<file path="src/rtl/bus_seq_key_if.sv">
// Bus-side signal bundle for the snooping key/unlock engine.
// master: CPU/bus side driving accesses; slave: the key engine.
// Ports: sel_n, strobe, addr, br_w (access); resp_q, resp_oe, unlocked, key_idx (engine).
interface bus_seq_key_if #(
    parameter int ADDR_W = 14,
    parameter int RESP_W = 2
);
    logic              sel_n;
    logic              strobe;
    logic [ADDR_W-1:0] addr;
    logic              br_w;
    logic [RESP_W-1:0] resp_q;
    logic              resp_oe;
    logic              unlocked;
    logic [3:0]        key_idx;

    modport master (
        output sel_n, strobe, addr, br_w,
        input  resp_q, resp_oe, unlocked, key_idx
    );

    modport slave (
        input  sel_n, strobe, addr, br_w,
        output resp_q, resp_oe, unlocked, key_idx
    );
endinterface

</file>
<file path="src/rtl/bus_seq_key.sv">
// Purpose: snoops reads in a decoded window, matches a nibble key sequence, then streams LFSR bits.
// Latency: response drive is combinational in the hit cycle; state/unlocked/key_idx update at the next edge.
// Backpressure: none; every strobe is consumed in its own cycle.
// Ports: clk, rst_n (async active-low) plus the bus_seq_key_if slave modport
//   (sel_n, strobe, addr, br_w in; resp_q, resp_oe, unlocked, key_idx out).
// Optional: define BUS_SEQ_KEY_TIMEOUT_EN to relock after TIMEOUT_CYC idle cycles.
module bus_seq_key #(
    parameter int                      ADDR_W      = 14,
    parameter logic [ADDR_W-1:0]       WIN_BASE    = 14'h1000,
    parameter logic [ADDR_W-1:0]       WIN_MASK    = 14'h3000,
    parameter int                      NIB_LSB     = 4,
    parameter int                      NIB_W       = 4,
    parameter int                      KEY_LEN     = 4,
    parameter logic [KEY_LEN*NIB_W-1:0] KEY_SEQ    = 16'h5A3C,
    parameter int                      LFSR_W      = 6,
    parameter logic [LFSR_W-1:0]       LFSR_SEED   = 6'h01,
    parameter int                      RESP_W      = 2,
    parameter int                      STREAM_LEN  = 8,
    parameter int                      TIMEOUT_CYC = 1024
) (
    input  logic          clk,
    input  logic          rst_n,
    bus_seq_key_if.slave  bus
);

    typedef enum logic {
        LOCKED = 1'b0,
        STREAM = 1'b1
    } state_t;

    state_t            state_q, state_d;
    logic [3:0]        key_idx_q, key_idx_d;
    logic [LFSR_W-1:0] lfsr_q, lfsr_d;
    logic [7:0]        cnt_q, cnt_d;

    logic              hit;
    logic              miss;
    logic [NIB_W-1:0]  nib;
    logic [NIB_W-1:0]  key_cur;
    logic [NIB_W-1:0]  key_first;
    logic [3:0]        key_next;
    logic [7:0]        cnt_inc;

    // Access classification.
    always_comb begin
        hit  = bus.strobe & ~bus.sel_n & bus.br_w & ((bus.addr & WIN_MASK) == WIN_BASE);
        miss = bus.strobe & ~hit;
        nib  = bus.addr[NIB_LSB +: NIB_W];
    end

    // Key element at the current match index; a constant-index loop keeps
    // the selection free of out-of-range part-selects.
    always_comb begin
        key_cur   = '0;
        key_first = KEY_SEQ[NIB_W-1:0];
        for (int i = 0; i < KEY_LEN; i++) begin
            if (key_idx_q == 4'(i)) begin
                key_cur = KEY_SEQ[i*NIB_W +: NIB_W];
            end
        end
    end

`ifdef BUS_SEQ_KEY_TIMEOUT_EN
    logic [15:0] idle_q;
    logic        idle_expire;

    // A strobe in the expiry cycle clears the counter and wins over the timeout.
    assign idle_expire = ~bus.strobe & (idle_q == 16'(TIMEOUT_CYC - 1));

    always_ff @(posedge clk or negedge rst_n) begin
        if (!rst_n) begin
            idle_q <= '0;
        end else if (bus.strobe) begin
            idle_q <= '0;
        end else begin
            idle_q <= idle_q + 16'd1;
        end
    end
`else
    logic unused_timeout;
    assign unused_timeout = (TIMEOUT_CYC != 0);
`endif

    // Next-state logic.
    always_comb begin
        state_d   = state_q;
        key_idx_d = key_idx_q;
        lfsr_d    = lfsr_q;
        cnt_d     = cnt_q;
        key_next  = '0;
        cnt_inc   = cnt_q + 8'd1;

        case (state_q)
            LOCKED: begin
                if (hit) begin
                    // A wrong nibble that happens to be the first key
                    // element starts a fresh attempt rather than losing it.
                    if (nib == key_cur) begin
                        key_next = key_idx_q + 4'd1;
                    end else if (nib == key_first) begin
                        key_next = 4'd1;
                    end else begin
                        key_next = 4'd0;
                    end

                    if (key_next == 4'(KEY_LEN)) begin
                        state_d   = STREAM;
                        key_idx_d = '0;
                        lfsr_d    = LFSR_SEED;
                        cnt_d     = '0;
                    end else begin
                        key_idx_d = key_next;
                    end
                end else if (miss) begin
                    key_idx_d = '0;
                end
            end

            STREAM: begin
                if (hit) begin
                    lfsr_d = {lfsr_q[LFSR_W-2:0], lfsr_q[LFSR_W-1] ^ lfsr_q[LFSR_W-2]};
                    if (cnt_inc == 8'(STREAM_LEN)) begin
                        state_d = LOCKED;
                        cnt_d   = '0;
                    end else begin
                        cnt_d = cnt_inc;
                    end
                end else if (miss) begin
                    // Any foreign access aborts the stream on the spot.
                    state_d   = LOCKED;
                    key_idx_d = '0;
                    cnt_d     = '0;
                end
            end

            default: begin
                state_d   = LOCKED;
                key_idx_d = '0;
                cnt_d     = '0;
            end
        endcase

`ifdef BUS_SEQ_KEY_TIMEOUT_EN
        if (idle_expire) begin
            state_d   = LOCKED;
            key_idx_d = '0;
            cnt_d     = '0;
        end
`endif
    end

    always_ff @(posedge clk or negedge rst_n) begin
        if (!rst_n) begin
            state_q   <= LOCKED;
            key_idx_q <= '0;
            lfsr_q    <= LFSR_SEED;
            cnt_q     <= '0;
        end else begin
            state_q   <= state_d;
            key_idx_q <= key_idx_d;
            lfsr_q    <= lfsr_d;
            cnt_q     <= cnt_d;
        end
    end

    // Response drive is purely combinational off the current hit so the
    // data lands in the same bus cycle as the read.
    always_comb begin
        bus.resp_oe  = (state_q == STREAM) & hit;
        bus.resp_q   = bus.resp_oe ? lfsr_q[RESP_W-1:0] : '0;
        bus.unlocked = (state_q == STREAM);
        bus.key_idx  = key_idx_q;
    end

endmodule

</file>
<file path="src/flat_wrapper.sv">
// flat-port wrapper written by rule: the top's interface ports become plain ports
module bus_seq_key_flat 
#(
    parameter int                      ADDR_W      = 14,
    parameter logic [ADDR_W-1:0]       WIN_BASE    = 14'h1000,
    parameter logic [ADDR_W-1:0]       WIN_MASK    = 14'h3000,
    parameter int                      NIB_LSB     = 4,
    parameter int                      NIB_W       = 4,
    parameter int                      KEY_LEN     = 4,
    parameter logic [KEY_LEN*NIB_W-1:0] KEY_SEQ    = 16'h5A3C,
    parameter int                      LFSR_W      = 6,
    parameter logic [LFSR_W-1:0]       LFSR_SEED   = 6'h01,
    parameter int                      RESP_W      = 2,
    parameter int                      STREAM_LEN  = 8,
    parameter int                      TIMEOUT_CYC = 1024
)
  (clk, rst_n, bus_sel_n, bus_strobe, bus_addr, bus_br_w, bus_resp_q, bus_resp_oe, bus_unlocked, bus_key_idx);
  bus_seq_key_if #(.ADDR_W(ADDR_W), .RESP_W(RESP_W)) bus_i ();
  input  logic clk;
  input  logic rst_n;
  input wire logic [$bits(bus_i.sel_n)-1:0] bus_sel_n;
  input wire logic [$bits(bus_i.strobe)-1:0] bus_strobe;
  input wire logic [$bits(bus_i.addr)-1:0] bus_addr;
  input wire logic [$bits(bus_i.br_w)-1:0] bus_br_w;
  output wire logic [$bits(bus_i.resp_q)-1:0] bus_resp_q;
  output wire logic [$bits(bus_i.resp_oe)-1:0] bus_resp_oe;
  output wire logic [$bits(bus_i.unlocked)-1:0] bus_unlocked;
  output wire logic [$bits(bus_i.key_idx)-1:0] bus_key_idx;
  assign bus_i.sel_n = bus_sel_n;
  assign bus_i.strobe = bus_strobe;
  assign bus_i.addr = bus_addr;
  assign bus_i.br_w = bus_br_w;
  assign bus_resp_q = bus_i.resp_q;
  assign bus_resp_oe = bus_i.resp_oe;
  assign bus_unlocked = bus_i.unlocked;
  assign bus_key_idx = bus_i.key_idx;
  bus_seq_key #(.ADDR_W(ADDR_W), .WIN_BASE(WIN_BASE), .WIN_MASK(WIN_MASK), .NIB_LSB(NIB_LSB), .NIB_W(NIB_W), .KEY_LEN(KEY_LEN), .KEY_SEQ(KEY_SEQ), .LFSR_W(LFSR_W), .LFSR_SEED(LFSR_SEED), .RESP_W(RESP_W), .STREAM_LEN(STREAM_LEN), .TIMEOUT_CYC(TIMEOUT_CYC)) u_core (.clk(clk), .rst_n(rst_n), .bus(bus_i));
endmodule
</file>
<file path="config.mk">
export PLATFORM = ihp-sg13g2
export DESIGN_NAME = bus_seq_key_flat
export DESIGN_NICKNAME = d
export VERILOG_FILES = /design/src/rtl/bus_seq_key_if.sv /design/src/rtl/bus_seq_key.sv /design/src/flat_wrapper.sv
export SDC_FILE = /design/constraint.sdc
export NUM_CORES = 1
export LEC_CHECK = 0
export BUFFER_PORTS_ARGS = -buffer_cell sg13g2_buf_4
export CAP_MARGIN = 20
export CORE_MARGIN = 25
export CORE_UTILIZATION = 49
export CTS_CLUSTER_DIAMETER = 30
export CTS_CLUSTER_SIZE = 7
export DETAILED_ROUTE_END_ITERATION = 8
export HOLD_SLACK_MARGIN = 0.1
export PLACE_DENSITY = 0.77
export SLEW_MARGIN = 40
export SYNTH_ARGS = -nofsm -noshare
export SYNTH_HDL_FRONTEND = slang
export SYNTH_SLANG_ARGS = --single-unit
</file>
<file path="constraint.sdc">
create_clock -name clk -period 0.95 [get_ports clk]
set_input_delay 0.19 -clock clk [delete_from_list [all_inputs] [get_ports clk]]
set_output_delay 0.19 -clock clk [all_outputs]
set_load 0.05 [all_outputs]
</file>
==> impl_metrics.ini <==
[yosys]
synth_compound_area_frac = 0.176
synth.distinct_cells = 26
ys_warn_count = 1
syn_inst = 139
synth-xor-area-share = 0.00721
synth_comb_area_leader = simple AND/OR/NAND/NOR gates
ys_seq_elements = 19
yosys.area_share.simple = 0.268
syn-num-nets = 158
netlist_area_um2 = 2010
syn_avg_cell_area_um2 = 14.5
synthMuxAreaShare = 0.00901
ys_seq_area_frac = 0.462

[route]
dr.first_iter.drc_count = 107
num_vias = 1223
postRouteAntennaNets = 0
drt_wl_total_um = 4840
drc = 0
drt-vias-per-instance = 5.74
first_pass_iters = 4
routedWlPerCell_um = 22.7

[pwr]
p_per_area_nw_per_um2 = 485
irDropWorstVdd_mv = 5.51
p_leak_nw = 82.1

[cells_and_area]
nNetsFinal = 231
drive_gt1_frac = 0.268
final_common_cell = buf_1
nFillCells = 170
num_antenna_cells = 0
fin_cells = 213
layout_common_cells = buf_1, o21ai_1, buf_4
syn_to_final_growth_pct = 44.4

[clocking]
htree_levels = 2
cts_sinks = 19
clk_pin_slew_worst_paths_ns = 0.06
cts_root_buf = buf_2
tritoncts = done
clk_latency_ns = 0.20
cts_buffer_depth = 2
numCtsBuffers = 5

[flow_run]
max_cap_violations = 0

[floorplanning]
die_area_um2 = 13000
placeableCoreArea_um2 = 3830
start_util = 0.526
n_tap_cell = 0
dieHeight_um = 114
fp-row-count = 16
ios = 27
die_w_um = 114

[timing]
fmax_mhz = 905
rsz0062_at_grt = yes
maxSlewViolCount = 0
worst_slew_margin_rel = 0.910
setup_viol = 22
drv_fanout = 0
fin_crit_sh = 1.16
worst_pin_slew_ns = 0.227
final.setup.worst_slack_ns = -0.155
worst_clock_skew_ns = 0.00604
finalHoldViolations = 0
min_period_ns = 1.10

[place]
dp_slack_ns = -0.172
gp_congestion = 0.518
dpl.hpwl_um = 3350
port_buffers = 18
dp.cells = 192

[status]
violations = negative setup slack
status = finished, violations left

[critical_path]
cp.required_ns = 1.02
start_kind = flip-flop
reg2reg_depth = 6
crit_type = reg -> reg
cp.arrival_ns = 1.18
end_kind = flip-flop
path_max_fanout = 6

[hold_path]
hold_path_class = in -> async

[global_routing]
grt_pass1_vias = 1179
grt_pass1_wl_um = 7400
antenna_found_initial = 0
grtUsageTotal = 0.0533
grt_max_degree = 9
grt_overflow = 0
cell usage after synthesis, drive strengths merged:
| master | n | area share |
|---|---|---|
| and4 | 1 | 0.0072 |
| nand2 | 16 | 0.058 |
| nand3b | 3 | 0.019 |
| nor2b | 2 | 0.011 |
| a21o | 1 | 0.0063 |
| a21oi | 8 | 0.036 |
| nor3 | 8 | 0.040 |
| buf | 3 | 0.026 |
| or2 | 1 | 0.0054 |
| nor2 | 5 | 0.018 |
| xnor2 | 1 | 0.0072 |
| o21ai | 24 | 0.11 |
| nand2b | 7 | 0.032 |
| nand4 | 3 | 0.016 |
| mux2 | 1 | 0.0090 |
| a221oi | 2 | 0.014 |
| and3 | 1 | 0.0063 |
| inv | 19 | 0.051 |
| and2 | 6 | 0.027 |
| nand3 | 3 | 0.014 |
| nor4 | 3 | 0.016 |
| a22oi | 2 | 0.011 |
| dfrbpq | 19 | 0.46 |
per-stage QoR:
stage          utilization  power, mW  hold WS, ns  TNS (ns)  cell area (um2)
6_report             0.759       1.41        0.180     -2.22             2910
5_1_grt              0.759       1.46        0.154     -4.07             2910
4_1_cts              0.743       1.40        0.176     -1.38             2850
3_5_place_dp         0.679       1.10        0.290     -2.74             2600
3_3_place_gp         0.679       1.10        0.267     -1.90             2600
2_1_floorplan            -       1.05        0.263     -1.59             2080
layout make-up:
class / count / area, um2 / area share
inverter: 19 / 129 / 0.0443
timing repair buffer: 69 / 793 / 0.273
multi-input combinational: 98 / 982 / 0.337
sequential: 19 / 940 / 0.323
clock inverter: 1 / 5.44 / 0.00187
clock buffer: 7 / 59.9 / 0.0206
state kept, by name, indices dropped and copies added (netlist names):
signal,flops
u_core.lfsr_q,6
u_core.bus.key_idx,4
u_core.cnt_q,8
u_core.bus.unlocked,1
metal layers:
metal | GRT usage | vias to the layer above | wire length (um)
Metal1 | - | 636 | -
Metal2 | 0.154 | 545 | 2800
Metal5 | 0 | - | 0
Metal4 | 0.000747 | 0 | 204
Metal3 | 0.0693 | 42 | 1830
critical path, stage by stage, from the launching register on:
cell and delay [ns]:
dfrbpq_2 0.20, or2_2 0.16, nor3_2 0.11, nand3_1 0.14, buf_2 0.12, a21oi_2 0.15, o21ai_1 0.11
kinds of logic after synthesis:
family | after synthesis
xor+xnor | 1
flops | 19
compound gates | 37
buf+inv | 22
mux | 1
simple gates | 59
repair_timing:
item                       in CTS  in global routing
resized for setup              15                  5
setup endpoints to repair      22                 22
pin swaps                      13                  8
hold buffers                    0                  0
setup buffers                  10                  8
path summary, 6_finish.rpt:
kind,start,end,slack (ns)
setup reg to reg,u_core.bus.key_idx[2]$_DFFE_PN0P_,u_core.lfsr_q[0]$_DFFE_PN1P_,-0.15
hold reg to reg,u_core.lfsr_q[3]$_DFFE_PN0P_,u_core.lfsr_q[4]$_DFFE_PN0P_,0.31
max in group asynchronous,rst_n,u_core.bus.unlocked$_DFF_PN0_,0.57
hold / removal,rst_n,u_core.cnt_q[0]$_DFFE_PN0P_,0.18
setup / recovery,u_core.bus.key_idx[2]$_DFFE_PN0P_,u_core.lfsr_q[0]$_DFFE_PN1P_,-0.15
min in group clk,u_core.lfsr_q[3]$_DFFE_PN0P_,u_core.lfsr_q[4]$_DFFE_PN0P_,0.31
power breakdown:
part | internal, mW | switching (mW)
clock network | 0.131 | 0.186
logic | 0.0422 | 0.0400
registers | 1.01 | 0.00175
(Power assumes the default switching activity.)
